File: src/rtl/fpu_arbiter_if.sv
// Requester-side request/response bus for fpu_arbiter; one lane per requester,
// operands and opcodes packed flat with requester i at the i-th slot.
interface fpu_arbiter_if #(
    parameter int NREQ = 4
);
    logic [NREQ-1:0]      req_valid;
    logic [NREQ-1:0]      req_ready;
    logic [NREQ*32-1:0]   req_op_a;
    logic [NREQ*32-1:0]   req_op_b;
    logic [NREQ*4-1:0]    req_opcode;
    logic [NREQ-1:0]      rsp_valid;
    logic [31:0]          rsp_data;
    logic                 rsp_exc;
    logic                 rsp_ovf;
    logic                 rsp_unf;
    logic                 rsp_err;

    modport master (
        output req_valid, req_op_a, req_op_b, req_opcode,
        input  req_ready, rsp_valid, rsp_data, rsp_exc, rsp_ovf, rsp_unf, rsp_err
    );

    modport slave (
        input  req_valid, req_op_a, req_op_b, req_opcode,
        output req_ready, rsp_valid, rsp_data, rsp_exc, rsp_ovf, rsp_unf, rsp_err
    );
endinterface

File: src/rtl/fpu_arbiter.sv
// Round-robin scheduler sharing one fixed-latency pipelined FPU among NREQ requesters.
// Define FPU_ARB_OPCODE_CHECK_EN to flag opcodes 0 and 12..15 as illegal (rsp_err).
module fpu_arbiter #(
    parameter int NREQ    = 4,
    parameter int FPU_LAT = 3
) (
    input  logic          clk,
    input  logic          rst,
    fpu_arbiter_if.slave  bus,
    output logic [31:0]   fpu_op_a,
    output logic [31:0]   fpu_op_b,
    output logic [3:0]    fpu_opcode,
    input  logic [31:0]   fpu_result,
    input  logic          fpu_exc,
    input  logic          fpu_ovf,
    input  logic          fpu_unf,
    output logic          busy,
    output logic [15:0]   issued_cnt
);
    localparam int IDW = $clog2(NREQ);

    logic [IDW-1:0]  rr_ptr_q, rr_ptr_d;
    logic [NREQ-1:0] grant;
    logic            xfer;
    logic [IDW-1:0]  gnt_id;
    logic [IDW-1:0]  scan_idx;
    logic [31:0]     sel_a, sel_b;
    logic [3:0]      sel_op;

    logic [31:0]     op_a_q, op_a_d;
    logic [31:0]     op_b_q, op_b_d;
    logic [3:0]      opcode_q, opcode_d;
    logic            iss_v_q, iss_v_d;
    logic [IDW-1:0]  iss_id_q, iss_id_d;
    logic [15:0]     cnt_q, cnt_d;

    logic [FPU_LAT-1:0] tv_q, tv_d;
    logic [IDW-1:0]     tid_q [FPU_LAT];
    logic [IDW-1:0]     tid_d [FPU_LAT];

`ifdef FPU_ARB_OPCODE_CHECK_EN
    logic               illegal;
    logic               iss_err_q, iss_err_d;
    logic [FPU_LAT-1:0] terr_q, terr_d;
`endif

    // Scan starts one past the last winner so the previous grantee has lowest priority.
    always_comb begin
        grant    = '0;
        xfer     = 1'b0;
        gnt_id   = rr_ptr_q;
        scan_idx = rr_ptr_q;
        for (int k = 1; k <= NREQ; k++) begin
            scan_idx = IDW'((int'(rr_ptr_q) + k) % NREQ);
            if (!rst && !xfer && bus.req_valid[scan_idx]) begin
                xfer            = 1'b1;
                grant[scan_idx] = 1'b1;
                gnt_id          = scan_idx;
            end
        end
    end

    assign bus.req_ready = grant;

    always_comb begin
        sel_a  = '0;
        sel_b  = '0;
        sel_op = '0;
        for (int i = 0; i < NREQ; i++) begin
            if (grant[i]) begin
                sel_a  = bus.req_op_a[32*i +: 32];
                sel_b  = bus.req_op_b[32*i +: 32];
                sel_op = bus.req_opcode[4*i +: 4];
            end
        end
    end

    // Issue stage: operands hold when idle, opcode falls back to 0.
    always_comb begin
        rr_ptr_d = rr_ptr_q;
        op_a_d   = op_a_q;
        op_b_d   = op_b_q;
        opcode_d = 4'd0;
        iss_v_d  = xfer;
        iss_id_d = iss_id_q;
        cnt_d    = cnt_q;
`ifdef FPU_ARB_OPCODE_CHECK_EN
        illegal   = (sel_op == 4'd0) || (sel_op >= 4'd12);
        iss_err_d = 1'b0;
`endif
        if (xfer) begin
            rr_ptr_d = gnt_id;
            op_a_d   = sel_a;
            op_b_d   = sel_b;
            iss_id_d = gnt_id;
            cnt_d    = cnt_q + 16'd1;
`ifdef FPU_ARB_OPCODE_CHECK_EN
            iss_err_d = illegal;
            opcode_d  = illegal ? 4'd0 : sel_op;
`else
            opcode_d  = sel_op;
`endif
        end
    end

    always_comb begin
        tv_d[0]  = iss_v_q;
        tid_d[0] = iss_id_q;
`ifdef FPU_ARB_OPCODE_CHECK_EN
        terr_d[0] = iss_err_q;
`endif
        for (int i = 1; i < FPU_LAT; i++) begin
            tv_d[i]  = tv_q[i-1];
            tid_d[i] = tid_q[i-1];
`ifdef FPU_ARB_OPCODE_CHECK_EN
            terr_d[i] = terr_q[i-1];
`endif
        end
    end

    always_ff @(posedge clk) begin
        if (rst) begin
            rr_ptr_q <= IDW'(NREQ - 1);
            op_a_q   <= '0;
            op_b_q   <= '0;
            opcode_q <= '0;
            iss_v_q  <= 1'b0;
            iss_id_q <= '0;
            cnt_q    <= '0;
            tv_q     <= '0;
            for (int i = 0; i < FPU_LAT; i++) begin
                tid_q[i] <= '0;
            end
`ifdef FPU_ARB_OPCODE_CHECK_EN
            iss_err_q <= 1'b0;
            terr_q    <= '0;
`endif
        end else begin
            rr_ptr_q <= rr_ptr_d;
            op_a_q   <= op_a_d;
            op_b_q   <= op_b_d;
            opcode_q <= opcode_d;
            iss_v_q  <= iss_v_d;
            iss_id_q <= iss_id_d;
            cnt_q    <= cnt_d;
            tv_q     <= tv_d;
            tid_q    <= tid_d;
`ifdef FPU_ARB_OPCODE_CHECK_EN
            iss_err_q <= iss_err_d;
            terr_q    <= terr_d;
`endif
        end
    end

    // Responses are gated during reset so flushed operations never surface.
    always_comb begin
        bus.rsp_valid = '0;
        bus.rsp_data  = '0;
        bus.rsp_exc   = 1'b0;
        bus.rsp_ovf   = 1'b0;
        bus.rsp_unf   = 1'b0;
        bus.rsp_err   = 1'b0;
        if (!rst && tv_q[FPU_LAT-1]) begin
            bus.rsp_valid[tid_q[FPU_LAT-1]] = 1'b1;
`ifdef FPU_ARB_OPCODE_CHECK_EN
            if (terr_q[FPU_LAT-1]) begin
                bus.rsp_err = 1'b1;
            end else begin
                bus.rsp_data = fpu_result;
                bus.rsp_exc  = fpu_exc;
                bus.rsp_ovf  = fpu_ovf;
                bus.rsp_unf  = fpu_unf;
            end
`else
            bus.rsp_data = fpu_result;
            bus.rsp_exc  = fpu_exc;
            bus.rsp_ovf  = fpu_ovf;
            bus.rsp_unf  = fpu_unf;
`endif
        end
    end

    assign fpu_op_a   = op_a_q;
    assign fpu_op_b   = op_b_q;
    assign fpu_opcode = opcode_q;
    assign busy       = iss_v_q | (|tv_q);
    assign issued_cnt = cnt_q;
endmodule

File: src/flat_wrapper.sv
// flat-port wrapper written by rule: the top's interface ports become plain ports
module fpu_arbiter_flat 
#(
    parameter int NREQ    = 4,
    parameter int FPU_LAT = 3
)
  (clk, rst, fpu_op_a, fpu_op_b, fpu_opcode, fpu_result, fpu_exc, fpu_ovf, fpu_unf, busy, issued_cnt, bus_req_valid, bus_req_op_a, bus_req_op_b, bus_req_opcode, bus_req_ready, bus_rsp_valid, bus_rsp_data, bus_rsp_exc, bus_rsp_ovf, bus_rsp_unf, bus_rsp_err);
  fpu_arbiter_if #(.NREQ(NREQ)) bus_i ();
  input  logic clk;
  input  logic rst;
  output logic [31:0] fpu_op_a;
  output logic [31:0] fpu_op_b;
  output logic [3:0] fpu_opcode;
  input  logic [31:0] fpu_result;
  input  logic fpu_exc;
  input  logic fpu_ovf;
  input  logic fpu_unf;
  output logic busy;
  output logic [15:0] issued_cnt;
  input wire logic [$bits(bus_i.req_valid)-1:0] bus_req_valid;
  input wire logic [$bits(bus_i.req_op_a)-1:0] bus_req_op_a;
  input wire logic [$bits(bus_i.req_op_b)-1:0] bus_req_op_b;
  input wire logic [$bits(bus_i.req_opcode)-1:0] bus_req_opcode;
  output wire logic [$bits(bus_i.req_ready)-1:0] bus_req_ready;
  output wire logic [$bits(bus_i.rsp_valid)-1:0] bus_rsp_valid;
  output wire logic [$bits(bus_i.rsp_data)-1:0] bus_rsp_data;
  output wire logic [$bits(bus_i.rsp_exc)-1:0] bus_rsp_exc;
  output wire logic [$bits(bus_i.rsp_ovf)-1:0] bus_rsp_ovf;
  output wire logic [$bits(bus_i.rsp_unf)-1:0] bus_rsp_unf;
  output wire logic [$bits(bus_i.rsp_err)-1:0] bus_rsp_err;
  assign bus_i.req_valid = bus_req_valid;
  assign bus_i.req_op_a = bus_req_op_a;
  assign bus_i.req_op_b = bus_req_op_b;
  assign bus_i.req_opcode = bus_req_opcode;
  assign bus_req_ready = bus_i.req_ready;
  assign bus_rsp_valid = bus_i.rsp_valid;
  assign bus_rsp_data = bus_i.rsp_data;
  assign bus_rsp_exc = bus_i.rsp_exc;
  assign bus_rsp_ovf = bus_i.rsp_ovf;
  assign bus_rsp_unf = bus_i.rsp_unf;
  assign bus_rsp_err = bus_i.rsp_err;
  fpu_arbiter #(.NREQ(NREQ), .FPU_LAT(FPU_LAT)) u_core (.clk(clk), .rst(rst), .bus(bus_i), .fpu_op_a(fpu_op_a), .fpu_op_b(fpu_op_b), .fpu_opcode(fpu_opcode), .fpu_result(fpu_result), .fpu_exc(fpu_exc), .fpu_ovf(fpu_ovf), .fpu_unf(fpu_unf), .busy(busy), .issued_cnt(issued_cnt));
endmodule
File: config.mk
export PLATFORM = asap7
export DESIGN_NAME = fpu_arbiter_flat
export DESIGN_NICKNAME = d
export VERILOG_FILES = /design/src/rtl/fpu_arbiter_if.sv /design/src/rtl/fpu_arbiter.sv /design/src/flat_wrapper.sv
export SDC_FILE = /design/constraint.sdc
export NUM_CORES = 1
export LEC_CHECK = 0
export BUFFER_PORTS_ARGS = -buffer_cell BUFx2_ASAP7_75t_R
export CORE_ASPECT_RATIO = 0.5
export CORE_UTILIZATION = 48
export CORNER = WC
export CTS_CLUSTER_SIZE = 30
export DETAILED_ROUTE_END_ITERATION = 7
export PLACE_DENSITY = 0.83
export SLEW_MARGIN = 20
export SYNTH_ARGS = -nofsm -noshare
export SYNTH_HDL_FRONTEND = slang
export SYNTH_SLANG_ARGS = --single-unit
File: constraint.sdc
# times in ps, capacitances in fF
create_clock -name clk -period 736 [get_ports clk]
set_clock_uncertainty 15 [all_clocks]
set_input_delay 110.4 -clock clk [delete_from_list [all_inputs] [get_ports clk]]
set_output_delay 110.4 -clock clk [all_outputs]
set_load 2 [all_outputs]
==> results of run 1 <==
==> layout by cell type (no fill, tap or decap), types with 3 or more instances in the layout <==
cell type  instances
AND2x2           157
AND3x1            12
AO21x1            93
AO221x1           68
AO22x1            68
AO32x1            23
AO32x2             3
BUFx10             3
BUFx2            462
BUFx3              3
BUFx6f             4
BUFx8              9
DFFHQNx1          96
INVx1             94
INVx3              3
INVx6              3
NAND2x1            7
NOR2x1            16
OA211x2            5
OA21x2           109
OA31x2            21
OAI21x1            5
OR2x2              5
OR3x1             11
OR4x1              7
OR5x1              3
XNOR2x2            6
==> metrics by stage <==
stage	std cells	cell area [sq um]	util, %
3_5_place_dp	1372	139	62.0
6_report	1396	143	63.7
3_3_place_gp	1372	139	62.0
2_1_floorplan	922	109	-
4_1_cts	1390	142	63.3
5_1_grt	1396	143	63.7
==> state kept, by name, indices dropped and copies added (netlist names) <==
signal	cells
u_core.fpu_op_a	32
u_core.fpu_op_b	32
u_core.fpu_opcode	4
u_core.iss_id_q	2
u_core.iss_v_q	1
u_core.issued_cnt	16
u_core.rr_ptr_q	2
u_core.tid_d	4
u_core.tid_q	2
u_core.tv_q	3
==> layout make-up <==
| class | count | area, sq um |
|---|---|---|
| clock buffer | 10 | 1.78 |
| clock inverter | 6 | 1.09 |
| fill | 1179 | 81.3 |
| inverter | 97 | 4.33 |
| multi-input combinational | 635 | 69.7 |
| sequential | 98 | 28.6 |
| tap | 78 | 2.27 |
| tie | 1 | 0.0437 |
| timing repair buffer | 471 | 34.9 |
==> routing by layer <==
metal  wire length [microns]  GRT usage (%)  share of wire (%)
M3                      1560           26.1                 45
M7                         0              0                  0
M4                       500           5.32                 14
M6                         0              0                  0
M2                      1050           27.1                 30
M5                       340           7.78                9.8
==> synth_stat cells, types with 2 or more instances <==
library cell and instances:
AND2x2 157, NAND2x1 7, AO32x1 26, XNOR2x2 6, AO221x1 68, OA21x2 109, BUFx6f 3, OR3x1 11
OA211x2 5, AOI21x1 2, AO22x1 68, BUFx3 8, AO21x1 94, AO31x2 2, OR5x1 3, INVx1 97
XNOR2x1 2, OA31x2 21, DFFHQNx1 98, AND5x1 2, OR2x2 6, AND3x1 12, OAI21x1 5, NOR2x1 16
OR4x1 7, BUFx2 80
==> cell families after synthesis <==
logic type                share of synthesized area [%]
xor gates and xnor gates                           1.20
buffers and inverters                              10.4
and+or+nand+nor                                    18.1
DFF                                                26.1
AOI/OAI and AO/OA                                  44.1
other                                            0.0400
==> how the worst min path moves through the flow <==
stage | end | slack, ps | depth (start not counted)
2_1_floorplan | u_core.tid_d[0]$_SDFF_PP0_ | 57 | 1
3_3_place_gp | u_core.tid_q[0]$_SDFF_PP0_ | 57 | 1
3_5_place_dp | u_core.tid_q[0]$_SDFF_PP0_ | 57 | 1
4_1_cts | u_core.fpu_opcode[1]$_SDFF_PP0_ | 48 | 2
5_1_grt | u_core.fpu_opcode[3]$_SDFF_PP0_ | 44 | 2
6_report | u_core.fpu_opcode[2]$_SDFF_PP0_ | 50 | 2
==> report_power, final <==
part	total, uW	switching, uW	internal [uW]
registers	229	15.8	213
logic	632	302	329
clock network	91.5	49.5	41.9
total	952	367	583
==> timing repair <==
| item | 4_1_cts | 5_1_grt |
|---|---|---|
| setup endpoints to repair | 2 | 2 |
| pin swaps | 0 | 2 |
| setup buffers | 2 | 3 |
| cloned | 0 | 1 |
| resized for setup | 3 | 1 |
==> reports/qor.txt, run 1 <==
f_max = 1.40 GHz
CP cell instances = AND2x2, AO21x1, AOI22x1, AND5x1, OR2x4, AO21x2, BUFx2
Cells after Synth = 922
critical path required time = 611 ps
n_diodes = 0
Final Total Pwr = 952 uW
Post-Route WL = 3.45 mm
Rel. slew slack = 23.2%
Routed WL per cell = 2.47 microns
Worst Hold Class = input pin to flip-flop
DR vias/cell = 7.93
Final min period = 715 ps
DRC = 0
cell depth of the worst flop-to-flop path = 7
critical path endpoint = bus_req_ready[0]
Die Ht = 12.7 microns
initial DRC count = 319
post-route ant nets = 0
slowest stage cell, crit path = DFFHQNx3
instance count on the critical path = 7
reg-to-reg slack, setup = 68 ps
port bufs = 440
Area Growth Syn to Fin = 30.6%
Worst-path clk slew = 31 ps
core area = 224 sq um
Synth Cell Area = 109 sq um
first-pass GRT wire length = 5.16 mm
Leak = 1.80 uW
Avg Inst Size Synth = 0.119 sq um
worst stage delay on the critical path = 132 ps
Placement Rows = 39
vias in the first global route = 10700
CP Launch Point = u_core.rr_ptr_q[0]$_SDFFE_PP1P_
Synth top area share = 26.1%
crit start category = flip-flop
power density cells = 6670 nW/um^2
count of cell types in the netlist = 33
Clock Latency Late Sink = 82 ps
Final Hold Fails = 0
Critical Path Fanout Max = 21
Worst EP arrival = 589 ps
Vias = 11100
hpwl dp = 2.64 mm
Synth Register Bits = 98
pins over their slew limit = 0
Post-Syn Nets = 1235
Tcrit/Tclk final = 97.1%
initial core utilization = 48.8%
largest net degree at the start of global routing = 46
TritonRoute pass-1 iters = 5
H-tree Lvls = 3
status = complete, no violations
GRT Overall Usage = 13.4%
R2R Path Start = u_core.rr_ptr_q[0]$_SDFFE_PP1P_
Hold Buf Count CTS = 0
endpoints failing setup = 0
sum of negative setup slack = 0 ps
sequential area share after synthesis = 26.1%
main area contributors after synthesis = DFFHQNx1 (26%), AND2x2 (13%), OA21x2 (10%), AO221x1 (9.1%), AO22x1 (8.2%)
CTS tree = built
Worst R2R End = u_core.fpu_op_b[24]$_SDFFE_PP0P_
setup ws final = 21.5 ps
Die X = 23.3 microns
CP delay by family, top = simple AND/OR/NAND/NOR gates
clock sinks = 98
slew at the pin with the worst max-slew slack = 246 ps
cts bufs inserted = 9
Post-synth top flop = DFFHQNx1
Clk Tree Root Cell = BUFx8
remaining global-route overflow = 0
hold_ws = 49.6 ps
die area = 296 sq um
nets = 1626
WS Path Type = flip-flop to output port
layout cell share with drive strength beyond 1 = 61.0%
max cap viols = 0
Clock Path Buffers = 2
FFs w/ async S/R, synth = 0%
CP bufs+invs = 1
synth warn = 1
Critical Path End Type = output port
worst vdd ir = 3440 uV
Min-Delay Startpoint = bus_req_opcode[6]
Synth area leader = DFFHQNx1
GPL Wtd Cong = 0.607
Place WS = 46.4 ps
# IOs = 442
RSZ-0062 raised after global routing = no
(Power assumes the default switching activity.)
==> inputs of run 2 (changes only) <==
- RECOVER_POWER: default -> 25
- SKIP_CTS_REPAIR_TIMING: default -> 1
==> reports/qor.txt, run 2 (same netlist as run 1, synthesis figures left out) <==
status = complete, no violations
hold_ws = 49.7 ps (+0.0322 ps)
clock sinks = 98 (unchanged)
Worst Hold Class = input pin to flip-flop
pins over their slew limit = 0 (unchanged)
max cap viols = 0 (unchanged)
DRC = 0 (unchanged)
DR vias/cell = 7.89 (-0.60%)
Die Ht = 12.7 microns (unchanged)
slew at the pin with the worst max-slew slack = 244 ps (-2.03 ps)
CTS tree = built
hpwl dp = 2.64 mm (unchanged)
commonest non-fill, non-tap cell in the layout = BUFx2
endpoints failing setup = 0 (unchanged)
GPL Wtd Cong = 0.607 (unchanged)
Final Hold Fails = 0 (unchanged)
layout cell share with drive strength beyond 1 = 61.1% (+0.089 points)
Tcrit/Tclk final = 96.7% (-0.41 points)
power density cells = 6680 nW/um^2 (+0.11%)
Vias = 11000 (-0.39%)
Clock Path Buffers = 2 (unchanged)
first-pass GRT wire length = 5.15 mm (-0.17%)
M2 wire length = 1.04 mm (-1.6%)
worst vdd ir = 3450 uV (+0.28%)
Final min period = 712 ps (-3.02 ps)
largest net degree at the start of global routing = 46 (unchanged)
initial DRC count = 296 (-7.2%)
Die X = 23.3 microns (unchanged)
core area = 224 sq um (unchanged)
critical path required time = 611 ps (about the same)
most frequent cells in the layout = BUFx2 (465), AND2x2 (157), OA21x2 (109)
crit start category = flip-flop
detailed-routed wire length on M4 = 504 microns (+0.80%)
nets = 1629 (+0.18%)
port bufs = 440 (unchanged)
RSZ-0062 raised after global routing = no
H-tree Lvls = 3 (unchanged)
WS Path Type = flip-flop to output port
TritonRoute pass-1 iters = 4 (-1)
Routed WL per cell = 2.46 microns (-0.50%)
Util after Layout = 63.9% (+0.20 points)
M3 WL = 1.57 mm (+0.51%)
Worst EP arrival = 586 ps (-3 ps)
Worst-path clk slew = 31 ps (about the same)
post-route ant nets = 0 (unchanged)
cts bufs inserted = 9 (unchanged)
# IOs = 442 (unchanged)
Critical Path Fanout Max = 21 (unchanged)
Leak = 1.81 uW (+0.48%)
Area Growth Syn to Fin = 31.0%
initial core utilization = 48.8% (unchanged)
Final Total Pwr = 956 uW (+0.42%)
remaining global-route overflow = 0 (unchanged)
vias in the first global route = 10600 (-0.20%)
Clock Latency Late Sink = 83 ps (about the same)
Rel. slew slack = 23.8% (+0.63 points)
f_max = 1.41 GHz (+0.42%)
n_diodes = 0 (unchanged)
GRT Overall Usage = 13.4% (-0.019 points)
Post-Route WL = 3.44 mm (-0.29%)
die area = 296 sq um (unchanged)
Placement Rows = 39 (unchanged)
Critical Path End Type = output port
Clk Tree Root Cell = BUFx8
==> run 2: worst max-delay path, cell delays in order, from the launching register on <==
cell and delay, ps:
DFFHQNx3 131, AND2x2 47, AO21x1 52, AOI22x1 51, AND5x1 70, OR2x4 64, AO21x2 46, BUFx2 38
==> run 2: final timing paths <==
check                                        from                          endpoint  slack (ps)  cells after the start
hold / removal                  bus_req_opcode[6]   u_core.fpu_opcode[2]$_SDFF_PP0_          50                      2
hold reg to reg        u_core.tid_d[0]$_SDFF_PP0_        u_core.tid_q[0]$_SDFF_PP0_          53                      1
setup reg to reg  u_core.rr_ptr_q[0]$_SDFFE_PP1P_  u_core.fpu_op_b[24]$_SDFFE_PP0P_          72                      7
setup / recovery  u_core.rr_ptr_q[0]$_SDFFE_PP1P_                  bus_req_ready[0]          24                      7
==> run 2: cell type report <==
type	instances	area, sq um
clock inverter	6	1.09
tap	78	2.27
tie	1	0.0437
timing repair buffer	474	35.4
multi-input combinational	635	69.7
clock buffer	10	1.78
inverter	97	4.33
fill	1181	80.8
sequential	98	28.6
==> run 2: report_power, final <==
part           switching [uW]  leakage [uW]  internal, uW  total, uW
clock                    49.3        0.0459          41.9       91.2
combinational             302          1.48           333        636
sequential               16.2         0.276           213        229
==> run 2: stage by stage <==
step / setup TNS, ps / worst slack, ps / cells / cell area [sq um]
2_1_floorplan: 0 / 152 / 922 / 109
3_3_place_gp: 0 / 62.3 / 1372 / 139
3_5_place_dp: 0 / 46.4 / 1372 / 139
4_1_cts: -67.3 / -50.8 / 1388 / 142
5_1_grt: 0 / 5.99 / 1399 / 143
6_report: 0 / 24.5 / 1399 / 143
==> run 2: layer usage <==
metal  GRT usage [%]  vias up  part of all wire [%]
M7                 0        -                     0
M6                 0        0                     0
M5              7.78        0                   9.8
M4              5.32      372                    15
M3              26.0     1082                    45
M2              27.1     5468                    30
M1                 -     4111                     -
==> inputs of run 3 (changes only) <==
- CORE_UTILIZATION: 48 -> 45
- PLACE_DENSITY: 0.83 -> 0.79
==> reports/qor.txt, run 3 (same netlist as run 1, synthesis figures left out) <==
Vias = 10900 (-1.3%)
Critical Path Fanout Max = 20 (-4.8%)
Die Ht = 13.0 microns (+2.8%)
Worst Hold Class = input pin to flip-flop
Post-Route WL = 3.42 mm (-0.75%)
remaining global-route overflow = 0 (unchanged)
commonest non-fill, non-tap cell in the layout = BUFx2
Inst Count DP = 1375 (+0.22%)
post-route ant nets = 0 (unchanged)
area of the multi-input gates = 69.4 sq um (-0.40%)
Worst EP arrival = 592 ps (+6 ps)
nets = 1622 (-0.43%)
Leak = 1.81 uW (+0.16%)
reg-to-reg slack, setup = 55 ps (-17 ps)
most frequent cells in the layout = BUFx2 (454), AND2x2 (157), OA21x2 (109)
Min-Delay Startpoint = bus_req_opcode[7]
hpwl dp = 2.69 mm (+1.7%)
Util after Layout = 60.3% (-3.6 points)
Clock Latency Late Sink = 81 ps (-2 ps)
largest net degree at the start of global routing = 68 (+48%)
initial core utilization = 46.1% (-2.7 points)
Worst-path clk slew = 32 ps (about the same)
vias in the first global route = 10600 (-0.71%)
# IOs = 442 (unchanged)
slew at the pin with the worst max-slew slack = 238 ps (-5.89 ps)
cts bufs inserted = 9 (unchanged)
Hold Crit Depth = 2 (unchanged)
critical path required time = 611 ps (about the same)
Worst R2R End = u_core.fpu_op_b[4]$_SDFFE_PP0P_
crit start category = flip-flop
Final Hold Fails = 0 (unchanged)
CTS tree = built
layout cell share with drive strength beyond 1 = 60.8% (-0.28 points)
WS Path Type = flip-flop to output port
max cap viols = 0 (unchanged)
Tcrit/Tclk final = 97.4% (+0.77 points)
clock sinks = 98 (unchanged)
Rel. slew slack = 25.7% (+1.8 points)
GPL Wtd Cong = 0.586 (-3.4%)
Final min period = 717 ps (+5.65 ps)
endpoints failing setup = 0 (unchanged)
fill cell total of the finished layout = 1274 (+7.9%)
Area Growth Syn to Fin = 31.0% (about the same)
RSZ-0062 raised after global routing = no
Die X = 24.0 microns (+3.0%)
DR vias/cell = 7.81 (-0.94%)
H-tree Lvls = 3 (unchanged)
port bufs = 440 (unchanged)
status = complete, no violations
R2R Path Start = u_core.rr_ptr_q[1]$_SDFFE_PP1P_
Clock Path Buffers = 2 (unchanged)
TritonRoute pass-1 iters = 7 (+3)
n_diodes = 0 (unchanged)
f_max = 1.39 GHz (-0.79%)
initial DRC count = 283 (-4.4%)
power density cells = 6710 nW/um^2 (+0.59%)
Critical Path End Type = output port
Placement Rows = 40 (+2.6%)
Final Total Pwr = 962 uW (+0.58%)
Clk Tree Root Cell = BUFx8
GRT Overall Usage = 12.5% (-0.92 points)
hold_ws = 48.0 ps (-1.67 ps)
pins over their slew limit = 0 (unchanged)
first-pass GRT wire length = 5.08 mm (-1.4%)
core area = 237 sq um (+5.9%)
hold endpoint = u_core.fpu_opcode[3]$_SDFF_PP0_
cell depth of the worst flop-to-flop path = 10 (+3)
Routed WL per cell = 2.45 microns (-0.40%)
Non-Filler Instances = 1394 (-0.36%)
worst vdd ir = 3660 uV (+6.0%)
DRC = 0 (unchanged)
flip-flop and latch area = 28.6 sq um (unchanged)
die area = 313 sq um (+5.8%)
==> run 3: routing by layer <==
metal  share of wire, %  vias up  wire length, microns  GRT usage [%]
M1                    -     4094                     -              -
M2                   31     5393                  1070           24.8
M3                   47     1029                  1590           25.8
M4                   12      374                   420           4.21
M5                  9.9        0                   337           6.50
M6                    0        0                     0              0
M7                    0        -                     0              0
==> run 3: worst max-delay path: stages (launching register included) <==
cell	delay, ps
DFFHQNx2	125
OR2x2	47
OA211x2	67
AOI21x1	66
BUFx3	56
AO32x2	89
BUFx2	59
==> run 3: how the worst max path moves through the flow <==
stage                                          from                          endpoint  slack, ps  cells past startpoint
global placement    u_core.rr_ptr_q[0]$_SDFFE_PP1P_  u_core.fpu_op_b[26]$_SDFFE_PP0P_         55                      7
CTS                 u_core.rr_ptr_q[1]$_SDFFE_PP1P_                  bus_req_ready[0]        -32                      8
detailed placement  u_core.rr_ptr_q[0]$_SDFFE_PP1P_   u_core.fpu_op_b[0]$_SDFFE_PP0P_         47                      7
floorplan           u_core.rr_ptr_q[0]$_SDFFE_PP1P_                  bus_req_ready[0]        152                      9
global route        u_core.rr_ptr_q[1]$_SDFFE_PP1P_                  bus_req_ready[2]          4                      6
finish              u_core.rr_ptr_q[1]$_SDFFE_PP1P_                  bus_req_ready[2]         19                      6
==> run 3: where the power goes <==
group / leakage [uW] / total [uW] / internal, uW / switching, uW
clock: 0.0528 / 101 / 48.8 / 51.9
combinational: 1.48 / 631 / 333 / 297
sequential: 0.276 / 230 / 212 / 17.3
==> run 3: per-stage QoR <==
stage	TNS [ps]	worst slack, ps	area [sq um]
final	0	18.8	143
after global routing	0	3.74	143
after CTS	-39.0	-31.6	143
after detailed placement	0	46.8	139
after global placement	0	54.7	139
after floorplan	0	152	109
==> run 3: final cells by class <==
| cell class | instances | area share (%) |
|---|---|---|
| Tap cell | 80 | 1.63 |
| Multi-Input combinational cell | 634 | 48.5 |
| Clock buffer | 10 | 1.40 |
| Inverter | 97 | 3.02 |
| Timing Repair Buffer | 468 | 24.4 |
| Tie cell | 1 | 0.0305 |
| Sequential cell | 98 | 20.0 |
| Clock inverter | 6 | 1.08 |
